File: config.mk
export PLATFORM = ihp-sg13g2
export DESIGN_NAME = my_bus_stage2_sched_flat
export DESIGN_NICKNAME = d
export VERILOG_FILES = /design/src/rtl/my_bus_pkg.sv /design/src/rtl/my_bus_stage2_sched_if.sv /design/src/rtl/my_bus_stage2_chan.sv /design/src/rtl/my_bus_stage2_sched.sv /design/src/flat_wrapper.sv
export SDC_FILE = /design/constraint.sdc
export NUM_CORES = 1
export LEC_CHECK = 0
export BUFFER_PORTS_ARGS = -buffer_cell sg13g2_buf_2
export CAP_MARGIN = 20
export CORE_MARGIN = 18
export CORE_UTILIZATION = 45
export CTS_CLUSTER_DIAMETER = 120
export DETAILED_ROUTE_END_ITERATION = 6
export PLACE_DENSITY = 0.69
export SYNTH_ARGS = -nofsm -noshare
export SYNTH_HDL_FRONTEND = slang
export SYNTH_SLANG_ARGS = --single-unit
File: constraint.sdc
create_clock -name clk -period 3.8 [get_ports clk]
set_input_delay 0 -clock clk [delete_from_list [all_inputs] [get_ports clk]]
set_output_delay 0 -clock clk [all_outputs]
set_load 0.02 [all_outputs]
File: src/rtl/my_bus_pkg.sv
// Shared types and default widths for the MyBus Stage-2 timing scheduler.
package my_bus_pkg;

  localparam int CNT_W_DEF  = 8;
  localparam int PEND_W_DEF = 3;

  // Top-level job sequencing states
  typedef enum logic [2:0] {
    IDLE,
    WAIT1,
    TX1,
    WAIT2,
    TX2
  } sched_state_e;

  // Per-channel timing states; CH_EXEC is the single execute cycle
  typedef enum logic [1:0] {
    CH_IDLE,
    CH_WAIT,
    CH_EXEC,
    CH_TX
  } chan_state_e;

endpackage

File: src/rtl/my_bus_stage2_sched_if.sv
// Stage-1 handshake in, Stage-3/Stage-4 timing strobes out.
// master: the Stage-1/observer side; slave: the scheduler.
interface my_bus_stage2_sched_if;

  logic ready_i;
  logic data_ready_i;
  logic execute1_o;
  logic data_tx1_o;
  logic execute2_o;
  logic data_tx2_o;

  modport master (
    output ready_i,
    output data_ready_i,
    input  execute1_o,
    input  data_tx1_o,
    input  execute2_o,
    input  data_tx2_o
  );

  modport slave (
    input  ready_i,
    input  data_ready_i,
    output execute1_o,
    output data_tx1_o,
    output execute2_o,
    output data_tx2_o
  );

endinterface

File: src/rtl/my_bus_stage2_chan.sv
// One timing channel: after start, waits dly cycles, emits a one-cycle execute
// pulse, then a txlen-cycle transmit window. done_o marks the channel's last
// active cycle so the next phase can begin on the following cycle.
module my_bus_stage2_chan
  import my_bus_pkg::*;
#(
  parameter int CNT_W = CNT_W_DEF
) (
  input  logic             clk,
  input  logic             rst_n,
  input  logic             abort_i,
  input  logic             start_i,
  input  logic [CNT_W-1:0] dly_i,
  input  logic [CNT_W-1:0] txlen_i,
  output logic             exec_o,
  output logic             tx_o,
  output logic             done_o
);

  chan_state_e      state_q, state_d;
  logic [CNT_W-1:0] cnt_q, cnt_d;
  logic [CNT_W-1:0] txlen_q, txlen_d;
  logic             exec_q, exec_d;
  logic             tx_q, tx_d;

  // Next-state: countdown through wait, execute, transmit; outputs follow next state
  always_comb begin
    state_d = state_q;
    cnt_d   = cnt_q;
    txlen_d = txlen_q;
    unique case (state_q)
      CH_IDLE: begin
        if (start_i) begin
          txlen_d = txlen_i;
          if (dly_i == '0) begin
            state_d = CH_EXEC;
          end else begin
            state_d = CH_WAIT;
            cnt_d   = dly_i - CNT_W'(1);
          end
        end
      end
      CH_WAIT: begin
        if (cnt_q == '0) state_d = CH_EXEC;
        else             cnt_d   = cnt_q - CNT_W'(1);
      end
      CH_EXEC: begin
        if (txlen_q == '0) begin
          state_d = CH_IDLE;
        end else begin
          state_d = CH_TX;
          cnt_d   = txlen_q - CNT_W'(1);
        end
      end
      CH_TX: begin
        if (cnt_q == '0) state_d = CH_IDLE;
        else             cnt_d   = cnt_q - CNT_W'(1);
      end
      default: state_d = CH_IDLE;
    endcase
    if (abort_i) begin
      state_d = CH_IDLE;
      cnt_d   = '0;
    end
    exec_d = (state_d == CH_EXEC);
    tx_d   = (state_d == CH_TX);
  end

  // Channel state, counter and registered strobes
  always_ff @(posedge clk or negedge rst_n) begin
    if (!rst_n) begin
      state_q <= CH_IDLE;
      cnt_q   <= '0;
      txlen_q <= '0;
      exec_q  <= 1'b0;
      tx_q    <= 1'b0;
    end else begin
      state_q <= state_d;
      cnt_q   <= cnt_d;
      txlen_q <= txlen_d;
      exec_q  <= exec_d;
      tx_q    <= tx_d;
    end
  end

  assign exec_o = exec_q;
  assign tx_o   = tx_q;
  assign done_o = ((state_q == CH_EXEC) && (txlen_q == '0)) ||
                  ((state_q == CH_TX) && (cnt_q == '0));

endmodule

File: src/rtl/my_bus_stage2_sched.sv
// MyBus Stage-2 timing scheduler: queues accepted Stage-1 strobes and runs
// one phase-1 (execute1/dataTx1) and optionally phase-2 (execute2/dataTx2)
// timing sequence per job. Optional feature macro: MYBUS_STAGE2_CH2_EN enables
// the second phase; without it jobs end after phase 1 and the Stage-4 strobes
// are held low.
module my_bus_stage2_sched
  import my_bus_pkg::*;
#(
  parameter int CNT_W  = CNT_W_DEF,
  parameter int PEND_W = PEND_W_DEF
) (
  input  logic                 clk,
  input  logic                 rst_n,
  my_bus_stage2_sched_if.slave bus,
  input  logic [CNT_W-1:0]     cfg_dly1_i,
  input  logic [CNT_W-1:0]     cfg_dly2_i,
  input  logic [CNT_W-1:0]     cfg_txlen_i,
  input  logic                 abort_i,
  input  logic                 clr_ovf_i,
  output logic                 busy_o,
  output logic [PEND_W-1:0]    pending_o,
  output logic                 overflow_o
);

  localparam logic [PEND_W-1:0] PEND_MAX = '1;

  sched_state_e      state_q, state_d;
  logic [PEND_W-1:0] pending_q, pending_d;
  logic              ovf_q, ovf_d;
  logic              busy_q, busy_d;
  logic              accept, start1, ovf_set;
  logic              exec1, tx1, done1;
  logic              exec2, tx2, done2;

  // A job may start only from IDLE with a registered non-zero queue; abort blocks both
  assign accept = bus.ready_i & bus.data_ready_i & ~abort_i;
  assign start1 = (state_q == IDLE) && (pending_q != '0) && !abort_i;

  my_bus_stage2_chan #(.CNT_W(CNT_W)) u_chan1 (
    .clk     (clk),
    .rst_n   (rst_n),
    .abort_i (abort_i),
    .start_i (start1),
    .dly_i   (cfg_dly1_i),
    .txlen_i (cfg_txlen_i),
    .exec_o  (exec1),
    .tx_o    (tx1),
    .done_o  (done1)
  );

`ifdef MYBUS_STAGE2_CH2_EN
  logic [CNT_W-1:0] dly2_q, dly2_d;
  logic [CNT_W-1:0] txlen2_q, txlen2_d;

  // Phase-2 settings are frozen at job start so mid-job cfg writes hit the next job
  always_comb begin
    dly2_d   = dly2_q;
    txlen2_d = txlen2_q;
    if (start1) begin
      dly2_d   = cfg_dly2_i;
      txlen2_d = cfg_txlen_i;
    end
  end

  // Phase-2 snapshot registers
  always_ff @(posedge clk or negedge rst_n) begin
    if (!rst_n) begin
      dly2_q   <= '0;
      txlen2_q <= '0;
    end else begin
      dly2_q   <= dly2_d;
      txlen2_q <= txlen2_d;
    end
  end

  my_bus_stage2_chan #(.CNT_W(CNT_W)) u_chan2 (
    .clk     (clk),
    .rst_n   (rst_n),
    .abort_i (abort_i),
    .start_i (done1),
    .dly_i   (dly2_q),
    .txlen_i (txlen2_q),
    .exec_o  (exec2),
    .tx_o    (tx2),
    .done_o  (done2)
  );
`else
  logic [CNT_W-1:0] unused_dly2;
  assign unused_dly2 = cfg_dly2_i;
  assign exec2 = 1'b0;
  assign tx2   = 1'b0;
  assign done2 = 1'b0;
`endif

  // Job sequencing: follows channel progress, abort forces IDLE
  always_comb begin
    state_d = state_q;
    unique case (state_q)
      IDLE:  if (start1) state_d = WAIT1;
`ifdef MYBUS_STAGE2_CH2_EN
      WAIT1: begin
        if (done1)      state_d = WAIT2;
        else if (exec1) state_d = TX1;
      end
      TX1:   if (done1) state_d = WAIT2;
      WAIT2: begin
        if (done2)      state_d = IDLE;
        else if (exec2) state_d = TX2;
      end
      TX2:   if (done2) state_d = IDLE;
`else
      WAIT1: begin
        if (done1)      state_d = IDLE;
        else if (exec1) state_d = TX1;
      end
      TX1:   if (done1) state_d = IDLE;
      WAIT2: state_d = IDLE;
      TX2:   state_d = IDLE;
`endif
      default: state_d = IDLE;
    endcase
    if (abort_i) state_d = IDLE;
    busy_d = (state_d != IDLE);
  end

  // Pending count with saturation; sticky overflow where set beats clear
  always_comb begin
    pending_d = pending_q;
    ovf_set   = 1'b0;
    if (abort_i) begin
      pending_d = '0;
    end else if (accept && !start1) begin
      if (pending_q == PEND_MAX) ovf_set   = 1'b1;
      else                       pending_d = pending_q + PEND_W'(1);
    end else if (!accept && start1) begin
      pending_d = pending_q - PEND_W'(1);
    end
    if (ovf_set)        ovf_d = 1'b1;
    else if (clr_ovf_i) ovf_d = 1'b0;
    else                ovf_d = ovf_q;
  end

  // Control and status registers
  always_ff @(posedge clk or negedge rst_n) begin
    if (!rst_n) begin
      state_q   <= IDLE;
      pending_q <= '0;
      ovf_q     <= 1'b0;
      busy_q    <= 1'b0;
    end else begin
      state_q   <= state_d;
      pending_q <= pending_d;
      ovf_q     <= ovf_d;
      busy_q    <= busy_d;
    end
  end

  assign bus.execute1_o = exec1;
  assign bus.data_tx1_o = tx1;
  assign bus.execute2_o = exec2;
  assign bus.data_tx2_o = tx2;
  assign busy_o         = busy_q;
  assign pending_o      = pending_q;
  assign overflow_o     = ovf_q;

endmodule

File: src/flat_wrapper.sv
// flat-port wrapper written by rule: the top's interface ports become plain ports
module my_bus_stage2_sched_flat import my_bus_pkg::*;
#(
  parameter int CNT_W  = CNT_W_DEF,
  parameter int PEND_W = PEND_W_DEF
)
  (clk, rst_n, cfg_dly1_i, cfg_dly2_i, cfg_txlen_i, abort_i, clr_ovf_i, busy_o, pending_o, overflow_o, bus_ready_i, bus_data_ready_i, bus_execute1_o, bus_data_tx1_o, bus_execute2_o, bus_data_tx2_o);
  my_bus_stage2_sched_if bus_i ();
  input  logic clk;
  input  logic rst_n;
  input  logic [CNT_W-1:0] cfg_dly1_i;
  input  logic [CNT_W-1:0] cfg_dly2_i;
  input  logic [CNT_W-1:0] cfg_txlen_i;
  input  logic abort_i;
  input  logic clr_ovf_i;
  output logic busy_o;
  output logic [PEND_W-1:0] pending_o;
  output logic overflow_o;
  input wire logic [$bits(bus_i.ready_i)-1:0] bus_ready_i;
  input wire logic [$bits(bus_i.data_ready_i)-1:0] bus_data_ready_i;
  output wire logic [$bits(bus_i.execute1_o)-1:0] bus_execute1_o;
  output wire logic [$bits(bus_i.data_tx1_o)-1:0] bus_data_tx1_o;
  output wire logic [$bits(bus_i.execute2_o)-1:0] bus_execute2_o;
  output wire logic [$bits(bus_i.data_tx2_o)-1:0] bus_data_tx2_o;
  assign bus_i.ready_i = bus_ready_i;
  assign bus_i.data_ready_i = bus_data_ready_i;
  assign bus_execute1_o = bus_i.execute1_o;
  assign bus_data_tx1_o = bus_i.data_tx1_o;
  assign bus_execute2_o = bus_i.execute2_o;
  assign bus_data_tx2_o = bus_i.data_tx2_o;
  my_bus_stage2_sched #(.CNT_W(CNT_W), .PEND_W(PEND_W)) u_core (.clk(clk), .rst_n(rst_n), .bus(bus_i), .cfg_dly1_i(cfg_dly1_i), .cfg_dly2_i(cfg_dly2_i), .cfg_txlen_i(cfg_txlen_i), .abort_i(abort_i), .clr_ovf_i(clr_ovf_i), .busy_o(busy_o), .pending_o(pending_o), .overflow_o(overflow_o));
endmodule
== Yosys cells after proc, flatten, opt, wreduce, memory -nomap -nowiden ==
Index checks and enable logic that the tools add are counted.
Widths: inputs -> output; s select.
Storage, ports and cells
  register bits after elaboration: 28
  output and inout port bits: 9
  logic and storage cells: 81
  input bits: 30
Operators by class
  mux-type cells: 28
  add/subtract/negate cells: 5
  bitwise operators: 3
  reductions and logical operators: 23
  eq/ne operators: 13
Operator list (count)
  $mux 8: 5
  $mux 3: 9
  $logic_not 8->1: 3
  $pmux 8 s3: 1
  $sub 8x1->8 const B: 3
  $mux 2: 6
  $ne 3x3->1 const B: 4
  $pmux 3 s3: 1
  $reduce_bool 3->1: 3
  $eq 2x2->1 const B: 4
  $pmux 2 s4: 1
  $logic_and 1x1->1: 6
  $mux 1: 5
  $reduce_and 2->1: 2
  $reduce_and 4->1: 1
  $add 3x1->3 const B: 1
  $eq 3x1->1 const B: 1
  $eq 3x2->1 const B: 1
  $eq 3x3->1 const B: 1
  $logic_not 1->1: 3
  $logic_not 3->1: 1
  $ne 3x2->1 const B: 1
  $sub 3x1->3 const B: 1
  $and 1x1->1: 2
  6 further kinds: 6

== Logic depth before layout (Yosys ltp) ==
Gate-level depths: netlist (run 1).
  depth in word-level cells: 8
  gate-level depth with buffers: 8
  depth with buffers taken out: 6

== By module ==
A second synthesis (run 1) with hierarchy kept.
Unflattened totals
  cell total of the unflattened synthesis: 168
  area, all modules: 2932.1 sq um
By module, submodules not included
  my_bus_stage2_chan: area each 2182.7 sq um, seq. area each 979.8 sq um, cells each 120, times used 1
  my_bus_stage2_sched: area each 749.3 sq um, seq. area each 342.9 sq um, cells each 48, times used 1

== Least setup slack after synthesis (run 1) ==
Ideal clock, no wire load.
  path type: reg2reg
  from: reg u_core.u_chan1.state_q[1]
  to: reg u_core.u_chan1.cnt_q[6]
  arrival time: 1.125 ns
  path slack: 2.549 ns
  library setup time: 0.126 ns
  required time: 3.674 ns
  buffers on the path: 1
  period minus slack after synthesis: 1.251 ns
  stages on the path, launching flop included: 8
  path through: dfrbpq_1 > buf_8 > mux2_1 > o21ai_1 > nand4_1 > or3_1 > and2_1 > o21ai_1
On the way
  longest elaborated chain between the ends: 4
  elaborated cells between the ends (all ways): 12
  those cells by class: eq/ne (7); mux (2); reduce/logical (3)
RTL lines
  start, declared: line my_bus_stage2_chan.sv:20  | chan_state_e state_q, state_d;
  start signal, assigned: line my_bus_stage2_chan.sv:78  | state_q <= state_d;
  $eq 2x2->1 or $eq 2x1->1 (tied branches): line my_bus_stage2_chan.sv:31  | unique case (state_q)
  $reduce_or 2->1 (no line)
  $ne 3x3->1 (no line) or $pmux 8 s3 (tied branches)
  $reduce_and 4->1 (no line) or $mux 8 (tied branches)
  end signal, assigned: line my_bus_stage2_chan.sv:79  | cnt_q <= cnt_d;
  end, declared: line my_bus_stage2_chan.sv:21  | logic [CNT_W-1:0] cnt_q, cnt_d;
Parallel ways exist; a longest one is shown, timed or not.
A chain may end at the register's enable or synchronous reset.

== Worst setup path in the final report (run 1) ==
Ends and elaborated chain as after synthesis.

==> results of run 1 <==
==> Yosys cell counts (2+ instances only) <==
library cell and n:
sg13g2_o21ai_1 28, sg13g2_dfrbpq_1 27, sg13g2_mux2_1 17, sg13g2_inv_1 13, sg13g2_nand2_1 12, sg13g2_nand2b_1 10, sg13g2_a21oi_1 9, sg13g2_nor2_1 8
sg13g2_buf_1 6, sg13g2_nand3_1 6, sg13g2_or2_1 6, sg13g2_nor2b_1 4, sg13g2_nor4_1 4, sg13g2_and2_1 3, sg13g2_or3_1 3, sg13g2_or4_1 3
sg13g2_buf_2 2, sg13g2_nand4_1 2, sg13g2_nor3_1 2, sg13g2_xor2_1 2
==> kinds of logic after synthesis <==
logic type | after synthesis
buffers and inverters | 22
flip-flops | 27
XOR/XNOR | 3
multiplexers | 17
AND/OR/NAND/NOR | 63
other | 1
AO/OA/AOI/OAI | 40
==> power breakdown <==
group	internal [mW]	switching, mW
registers	0.516	0.0462
clock network	0.0494	0.0570
logic	0.146	0.142
==> worst max-delay path: cells and delay by family (launching register included) <==
family,cells,cell delay (ps)
flip-flops,1,290
multiplexers,1,210
AO/OA/AOI/OAI,2,290
AND/OR/NAND/NOR,3,540
==> routing by layer <==
metal / share of wire (%) / track usage, % / vias to the layer above
Metal5: 0 / 0 / -
Metal4: 0.75 / 0 / 0
Metal3: 43 / 7.96 / 10
Metal2: 57 / 13.8 / 565
Metal1: - / - / 698
==> cell type report <==
class                   instances  area [µm²]  area share (%)
clock buffers                   5        72.6            2.24
clock inverters                 1        5.44           0.168
inverters                      13        70.8            2.18
multi-input cells             123        1300            40.0
flip-flops and latches         27        1320            40.7
tie cells                       2        14.5           0.447
repair buffers                 44         461            14.2
==> worst paths after layout <==
| kind | depth (start not counted) | end |
|---|---|---|
| setup / recovery | 6 | u_core.u_chan1.cnt_q[6] |
| hold reg to reg | 2 | u_core.u_chan1.cnt_q[2] |
| min in group clk | 4 | u_core.u_chan1.state_q[1] |
| hold / removal | 1 | u_core.u_chan1.txlen_q[5] |
| setup reg to reg | 6 | u_core.u_chan1.cnt_q[6] |
| max in group asynchronous | 2 | u_core.u_chan1.exec_o |
==> stage by stage <==
stage	total power, mW	worst slack (ps)	instance area, µm²
global route	1.01	2210	3250
floorplan	0.797	2550	2790
finish	0.957	2350	3250
detailed placement	0.851	2350	3000
global placement	0.843	2340	3000
CTS	0.962	2340	3250
==> flip-flops by register name, indices dropped and copies added (netlist names) <==
name and cells:
u_core.u_chan1.cnt_q 8, u_core.busy_o 1, u_core.u_chan1.state_q 2, u_core.u_chan1.tx_o 1
u_core.state_q 2, u_core.u_chan1.exec_o 1, u_core.pending_o 3, u_core.overflow_o 1
u_core.u_chan1.txlen_q 8
==> timing repair <==
action | in CTS | in global routing
resized for setup | 0 | 0
setup buffers | 0 | 0
hold endpoints to repair | 12 | 0
hold buffers | 10 | 0
==> layout by cell type, fill, tap and decap left out <==
master	instances
sg13g2_o21ai_1	28
sg13g2_buf_2	28
sg13g2_dfrbpq_1	27
sg13g2_mux2_1	17
sg13g2_inv_1	14
sg13g2_nand2_1	12
sg13g2_nand2b_1	10
sg13g2_dlygate4sd3_1	10
sg13g2_a21oi_1	9
sg13g2_nor2_1	8
sg13g2_or2_1	6
sg13g2_nand3_1	6
sg13g2_buf_1	6
sg13g2_buf_4	5
sg13g2_nor4_1	4
sg13g2_nor2b_1	4
sg13g2_or4_1	3
sg13g2_or3_1	3
sg13g2_and2_1	3
sg13g2_nor3_1	2
sg13g2_xor2_1	2
sg13g2_nand4_1	2
sg13g2_tielo	2
sg13g2_a21o_1	1
sg13g2_a221oi_1	1
sg13g2_a22oi_1	1
sg13g2_xnor2_1	1
==> qor.txt, run 1 <==
simple-gate share of the synthesized area: 20.6%
worst clock skew: 8.45 ps
Crit. End Element: flop
Mapped Cells: 173
cell taking the most area after synthesis: sg13g2_dfrbpq_1
# rows: 20
critical path required time: 3860 ps
routed length on Metal3: 1990 µm
Via density: 5.92
H-tree depth reported by CTS: 2
Setup crit start: u_core.u_chan1.state_q[1]
time the final worst path needs with I/O delays and setup: 1450 ps
type of the worst setup path: reg -> reg
Max clock buf depth: 2
DRC violation count after routing: 0
full die area: 0.0131 mm²
Final Net Count: 246
initial core utilization: 47.1%
Cells after DPL: 199
root buf cell: sg13g2_buf_4
Distinct cells, synth: 26
worst relative slew slack: 83.2%
max-cap violations: 0
# setup viols final: 0
VDD IR max: 2190 µV
ant diodes: 0
routed wire length per instance: 21.7 µm
CTS sink cnt: 27
GRT Overall Usage: 5.26%
Pre-antenna DRT Iters: 4
syn avg cell area: 16.1 µm²
mapped cell area: 0.00279 mm²
via count of the first global-routing pass: 1290
crit path launch type: flop
Power per Cell Area: 295 mW/mm²
fraction of layout instances using a drive strength above 1: 15.3%
reported leakage power: 185 nW
total core area: 0.00591 mm²
clock tree from TritonCTS: built
Max Clock Freq: 688 MHz
first-pass GRT wire length: 7620 µm
utilization of the core after routing: 54.9%
Crit Reg-Reg Startpoint: u_core.u_chan1.state_q[1]
critical path data arrival time: 1520 ps
number of inserted filler cells in the final layout: 329
largest family of logic cells by synthesized area: simple AND/OR/NAND/NOR gates
critical-path maximum fanout: 8
vertical die dimension: 115 µm
highest cell delay on the worst timing path: 290 ps
TritonCTS buffer count: 5
type of the most critical hold path: in -> async
share of the synthesized area in the top cell type: 47.5%
top-level I/O count: 39
transition time at the pin with the least slew margin: 422 ps
number of I/O port buffers: 28
number of max-fanout violations in the final report: 0
top cells by area, synth: sg13g2_dfrbpq_1 47%, sg13g2_mux2_1 11%, sg13g2_o21ai_1 9.1%
synthesized-area fraction occupied by ao, oa, aoi and oai cells: 13.4%
post-route Metal2 wirelength: 2630 µm
Yosys Warn Count: 1
maximum number of pins on one net before global-route repair: 9
result of the run: complete, no violations
overflow left after global routing: 0
initial drt markers: 64
synth-to-layout area growth: 16.5%
antenna violations before repair: 0
proportion of synthesized area in mux cells: 11.1%
unrepaired setup endpoints after global routing: false
Worst Hold Margin: 47.8 ps
Max Transition Viols Final: 0
period utilization: 38.3%
number of standard cells in the final layout excluding fillers: 215
portion of the post-synthesis area used by sequential elements: 47.5%
xor/xnor share of the synthesized area: 1.56%
overall routed net length: 4660 µm
final hold vios: 0
Crit path top cell by count: sg13g2_o21ai_1
Metal4 layer wire length in the routed design: 35 µm
insertion delay to the later sink of the worst-skew pair: 200 ps
clock transition at the register clock pins on the worst setup and hold paths after CTS: 50 ps
count of vias placed by the detailed router: 1273
number of well taps: 0
detailed placement HPWL: 3660 µm
global placement routability congestion: 0.514
Die Wd: 115 µm
most used flip-flop cell after synthesis: sg13g2_dfrbpq_1
worst-case register-to-register setup slack: 2350 ps
DRT antenna net count: 0
setup_tns: 0 ps
number of flip-flops and latches in the synthesized netlist: 27
chain of cells forming the critical path: mux2_1 -> o21ai_1 -> nand4_1 -> or3_1 -> and2_1 -> o21ai_1
slowest stage cell on the critical path: sg13g2_dfrbpq_1
Power figures use the tool's default switching activity.
==> inputs of run 2 (changes only) <==
==> constraint.sdc (replaced) <==
create_clock -name clk -period 1.35 [get_ports clk]
set_input_delay 0 -clock clk [delete_from_list [all_inputs] [get_ports clk]]
set_output_delay 0 -clock clk [all_outputs]
set_load 0.02 [all_outputs]
==> qor.txt, run 2 (synthesis gave the netlist of run 1 again) <==
worst-case register-to-register setup slack: 80 ps (-2270 ps)
transition time at the pin with the least slew margin: 316 ps (-107 ps)
clock tree from TritonCTS: built
DRC violation count after routing: 0 (unchanged)
number of well taps: 0 (unchanged)
clock transition at the register clock pins on the worst setup and hold paths after CTS: 50 ps (about the same)
Crit Reg-Reg Startpoint: u_core.u_chan1.state_q[1]
max-cap violations: 0 (unchanged)
Metal3 Use GR: 8.50% (+0.54 points)
fraction of layout instances using a drive strength above 1: 18.4% (+3.0 points)
GRT Overall Usage: 5.58% (+0.32 points)
Crit. End Element: flop
Via density: 5.90 (-0.41%)
insertion delay to the later sink of the worst-skew pair: 190 ps (about the same)
# rows: 20 (unchanged)
synth-to-layout area growth: 19.3%
Setup crit start: u_core.u_chan1.state_q[1]
total core area: 0.00591 mm² (unchanged)
worst clock skew: 2.70 ps (-5.75 ps)
type of the worst setup path: reg -> reg
Max Transition Viols Final: 0 (unchanged)
initial drt markers: 95 (+48%)
detailed placement HPWL: 4000 µm (+9.3%)
H-tree depth reported by CTS: 2 (unchanged)
Final Net Count: 254 (+3.3%)
most used routing layer: Metal2
unrepaired setup endpoints after global routing: false
critical path required time: 1420 ps (-2440 ps)
setup_tns: 0 ps (unchanged)
Worst Hold Margin: 11.2 ps (-36.6 ps)
Power per Cell Area: 838 mW/mm² (+180%)
overall routed net length: 5140 µm (+10%)
number of max-fanout violations in the final report: 0 (unchanged)
Pre-antenna DRT Iters: 4 (unchanged)
CTS sink cnt: 27 (unchanged)
DP Area: 0.00307 mm² (+2.2%)
capturing point of the worst reg2reg path: u_core.u_chan1.cnt_q[6]
reported leakage power: 180 nW (-2.2%)
global placement routability congestion: 0.514 (-0.16%)
critical path capture point: u_core.u_chan1.cnt_q[6]
period utilization: 94.3% (+56 points)
final hold vios: 0 (unchanged)
DRT antenna net count: 0 (unchanged)
most frequent cells in the layout: 33 x sg13g2_buf_2, 28 x sg13g2_o21ai_1, 26 x sg13g2_dfrbpq_1
number of I/O port buffers: 28 (unchanged)
cell count of the worst reg-to-reg path: 7 (+1)
vertical die dimension: 115 µm (unchanged)
Max clock buf depth: 2 (unchanged)
routed wire length per instance: 23.1 µm (+6.4%)
Final Worst Setup Slack: 76.9 ps (-2270 ps)
top-level I/O count: 39 (unchanged)
number of inserted filler cells in the final layout: 328 (-0.30%)
first-pass GRT wire length: 8050 µm (+5.7%)
maximum number of pins on one net before global-route repair: 9 (unchanged)
antenna violations before repair: 0 (unchanged)
most common cell after layout, fill and taps aside: sg13g2_buf_2
TritonCTS buffer count: 5 (unchanged)
type of the most critical hold path: in -> reg
Global Route Metal2 Usage: 14.5% (+0.77 points)
Max Clock Freq: 786 MHz (+14%)
via count of the first global-routing pass: 1308 (+1.4%)
# setup viols final: 0 (unchanged)
ant diodes: 0 (unchanged)
worst setup timing slack at the placement stage: 64.9 ps (-2290 ps)
Die Wd: 115 µm (unchanged)
full die area: 0.0131 mm² (unchanged)
crit path launch type: flop
Metal4 routing resource usage after global routing: 0% (unchanged)
root buf cell: sg13g2_buf_4
result of the run: complete, no violations
final non-filler cell area: 0.00332 mm² (+2.4%)
time the final worst path needs with I/O delays and setup: 1270 ps (-181 ps)
critical-path maximum fanout: 6 (-2)
number of standard cells in the final layout excluding fillers: 223 (+3.7%)
VDD IR max: 5790 µV (+160%)
worst relative slew slack: 87.4% (+4.3 points)
Cells after DPL: 207 (+4.0%)
overflow left after global routing: 0 (unchanged)
utilization of the core after routing: 56.2% (+1.3 points)
initial core utilization: 47.1% (unchanged)
Overall Power: 2.78 mW (+190%)
critical path data arrival time: 1350 ps (-170 ps)
count of vias placed by the detailed router: 1315 (+3.3%)
-- run 2: per-layer routing --
| metal | routed length (µm) | share of wire (%) |
|---|---|---|
| Metal3 | 2130 | 41 |
| Metal4 | 53 | 1.0 |
| Metal2 | 2950 | 57 |
| Metal5 | 8 | 0.16 |
-- run 2: critical path, stage by stage (launching register included) --
cell and delay (ps):
sg13g2_dfrbpq_1 250, sg13g2_buf_4 160, sg13g2_mux2_1 170, sg13g2_o21ai_1 140, sg13g2_nand2b_1 110, sg13g2_or3_1 170, sg13g2_and2_1 80, sg13g2_o21ai_1 70
-- run 2: worst min-delay path by stage --
stage / from / end / slack, ps / depth (start not counted)
final: cfg_txlen_i[1] / u_core.u_chan1.txlen_q[1] / 10 / 2
after global routing: cfg_txlen_i[1] / u_core.u_chan1.txlen_q[1] / 2 / 2
after CTS: cfg_txlen_i[1] / u_core.u_chan1.txlen_q[1] / 6 / 2
after detailed placement: clr_ovf_i / u_core.overflow_o / 150 / 2
after global placement: clr_ovf_i / u_core.overflow_o / 150 / 2
after floorplan: abort_i / u_core.pending_o[0] / 50 / 1
-- run 2: timing repair --
item,4_1_cts,5_1_grt
hold buffers,9,0
endpoints found under the setup margin,0,4
gates resized for setup,0,4
endpoints found under the hold margin,11,0
setup buffers,0,1
-- run 2: layout make-up --
cell class	instances	area, µm²	share of cell area (%)
flip-flops and latches	27	1320	39.8
multi-input cells	123	1310	39.4
repair buffers	52	526	15.8
clock buffers	5	72.6	2.18
inverters	13	70.8	2.13
tie cells	2	14.5	0.437
clock inverters	1	5.44	0.164
-- run 2: report_power, final --
group / internal, mW / switching, mW
combinational: 0.458 / 0.434
sequential: 1.46 / 0.136
clock: 0.139 / 0.161
==> inputs of run 3 (changes only) <==
--- a/config.mk
+++ b/config.mk
@@ -11,7 +11,7 @@
 export CORE_UTILIZATION = 45
 export CTS_CLUSTER_DIAMETER = 120
 export DETAILED_ROUTE_END_ITERATION = 6
-export PLACE_DENSITY = 0.69
+export PLACE_DENSITY = 0.8
 export SYNTH_ARGS = -nofsm -noshare
 export SYNTH_HDL_FRONTEND = slang
 export SYNTH_SLANG_ARGS = --single-unit
==> qor.txt, run 3 (synthesis gave the netlist of run 1 again) <==
result of the run: complete, no violations
detailed placement HPWL: 3610 µm (-9.9%)
max-cap violations: 0 (unchanged)
reported leakage power: 179 nW (-0.72%)
period utilization: 91.7% (-2.6 points)
most common cell after layout, fill and taps aside: sg13g2_buf_2
critical path data arrival time: 1320 ps (-30 ps)
count of vias placed by the detailed router: 1305 (-0.76%)
setup_tns: 0 ps (unchanged)
# setup viols final: 0 (unchanged)
initial drt markers: 81 (-15%)
type of the most critical hold path: in -> async
Final Net Count: 257 (+1.2%)
via count of the first global-routing pass: 1222 (-6.6%)
Max clock buf depth: 2 (unchanged)
Overall Power: 2.78 mW (-0.30%)
number of I/O port buffers: 28 (unchanged)
utilization of the core after routing: 56.9% (+0.71 points)
clock transition at the register clock pins on the worst setup and hold paths after CTS: 40 ps (about the same)
final non-filler cell area: 0.00337 mm² (+1.3%)
antenna violations before repair: 0 (unchanged)
fraction of layout instances using a drive strength above 1: 18.6% (+0.20 points)
unrepaired setup endpoints after global routing: false
total core area: 0.00591 mm² (unchanged)
first-pass GRT wire length: 7350 µm (-8.7%)
crit path launch type: flop
top-level I/O count: 39 (unchanged)
root buf cell: sg13g2_buf_4
TritonCTS buffer count: 5 (unchanged)
synth-to-layout area growth: 20.8%
DRC violation count after routing: 0 (unchanged)
number of standard cells in the final layout excluding fillers: 226 (+1.3%)
Power per Cell Area: 825 mW/mm² (-1.5%)
VDD IR max: 6250 µV (+7.8%)
most frequent cells in the layout: 34 x sg13g2_buf_2, 28 x sg13g2_o21ai_1, 26 x sg13g2_dfrbpq_1
# rows: 20 (unchanged)
Worst Hold Margin: 35.3 ps (+24.1 ps)
worst setup timing slack at the placement stage: 76.2 ps (+11.3 ps)
DP Area: 0.00310 mm² (+0.89%)
Max Transition Viols Final: 0 (unchanged)
Max Clock Freq: 808 MHz (+2.8%)
Final Worst Setup Slack: 112 ps (+35.2 ps)
time the final worst path needs with I/O delays and setup: 1240 ps (-35.2 ps)
vertical die dimension: 115 µm (unchanged)
critical path required time: 1430 ps (about the same)
Pre-antenna DRT Iters: 4 (unchanged)
worst relative slew slack: 88.2% (+0.80 points)
full die area: 0.0131 mm² (unchanged)
Crit. End Element: flop
global placement routability congestion: 0.495 (-3.6%)
Die Wd: 115 µm (unchanged)
number of max-fanout violations in the final report: 0 (unchanged)
clock tree from TritonCTS: built
type of the worst setup path: reg -> reg
worst clock skew: 2.36 ps (-0.343 ps)
ant diodes: 0 (unchanged)
number of well taps: 0 (unchanged)
CTS sink cnt: 27 (unchanged)
Via density: 5.77 (-2.1%)
initial core utilization: 47.1% (unchanged)
insertion delay to the later sink of the worst-skew pair: 190 ps (about the same)
H-tree depth reported by CTS: 2 (unchanged)
GRT Overall Usage: 5.18% (-0.40 points)
routed wire length per instance: 20.8 µm (-9.9%)
transition time at the pin with the least slew margin: 296 ps (-20.1 ps)
critical-path maximum fanout: 5 (-1)
Cells after DPL: 209 (+0.97%)
overflow left after global routing: 0 (unchanged)
overall routed net length: 4700 µm (-8.7%)
final hold vios: 0 (unchanged)
maximum number of pins on one net before global-route repair: 9 (unchanged)
DRT antenna net count: 0 (unchanged)
==> run 3: cell types whose count changed in the layout (fill, tap and decap cells not counted), sizes merged <==
cell / before / now
dlygate4sd3: 9 / 10
buf: 48 / 50
==> run 3: metal layers <==
layer   GRT usage [%]  wire, µm
Metal5              0         0
Metal2           14.3      2720
Metal3           7.31      1780
Metal4              0       194
==> run 3: area by class of cell <==
class	count	area [µm²]
fill	325	2550
sequential	27	1320
multi-input combinational	123	1310
timing repair buffer	55	568
clock buffer	5	72.6
inverter	13	70.8
tie	2	14.5
clock inverter	1	5.44
==> run 3: timing repair <==
| item | CTS | global route |
|---|---|---|
| setup buffers | 0 | 1 |
| setup endpoints to repair | 0 | 8 |
| hold buffers | 9 | 1 |
| hold endpoints to repair | 11 | 1 |
| resized for setup | 0 | 5 |
==> run 3: power by group <==
part	internal (mW)	total, mW	switching, mW
Sequential	1.46	1.59	0.132
Clock	0.139	0.286	0.147
Combinational	0.481	0.900	0.419
==> run 3: worst max-delay path, cell delays in order, from the launching register on <==
cell and delay (ps):
sg13g2_dfrbpq_1 200, sg13g2_or4_1 220, sg13g2_nor4_1 170, sg13g2_buf_2 140, sg13g2_or2_1 80, sg13g2_o21ai_1 110, sg13g2_buf_2 130, sg13g2_nand2_1 40
sg13g2_o21ai_1 40
==> run 3: path summary, 6_finish.rpt <==
| path | start | end | slack (ps) | cells after the start |
|---|---|---|---|---|
| worst max-delay path | u_core.u_chan1.cnt_q[3] | u_core.u_chan1.cnt_q[1] | 110 | 8 |
| worst min-delay path | rst_n | u_core.u_chan1.state_q[0] | 40 | 1 |
| worst max register to register | u_core.u_chan1.cnt_q[3] | u_core.u_chan1.cnt_q[1] | 110 | 8 |
| worst min register to register | u_core.overflow_o | u_core.overflow_o | 300 | 2 |
| max in group asynchronous | rst_n | u_core.u_chan1.txlen_q[0] | 1040 | 2 |
| min in group clk | cfg_dly1_i[5] | u_core.u_chan1.state_q[1] | 110 | 4 |
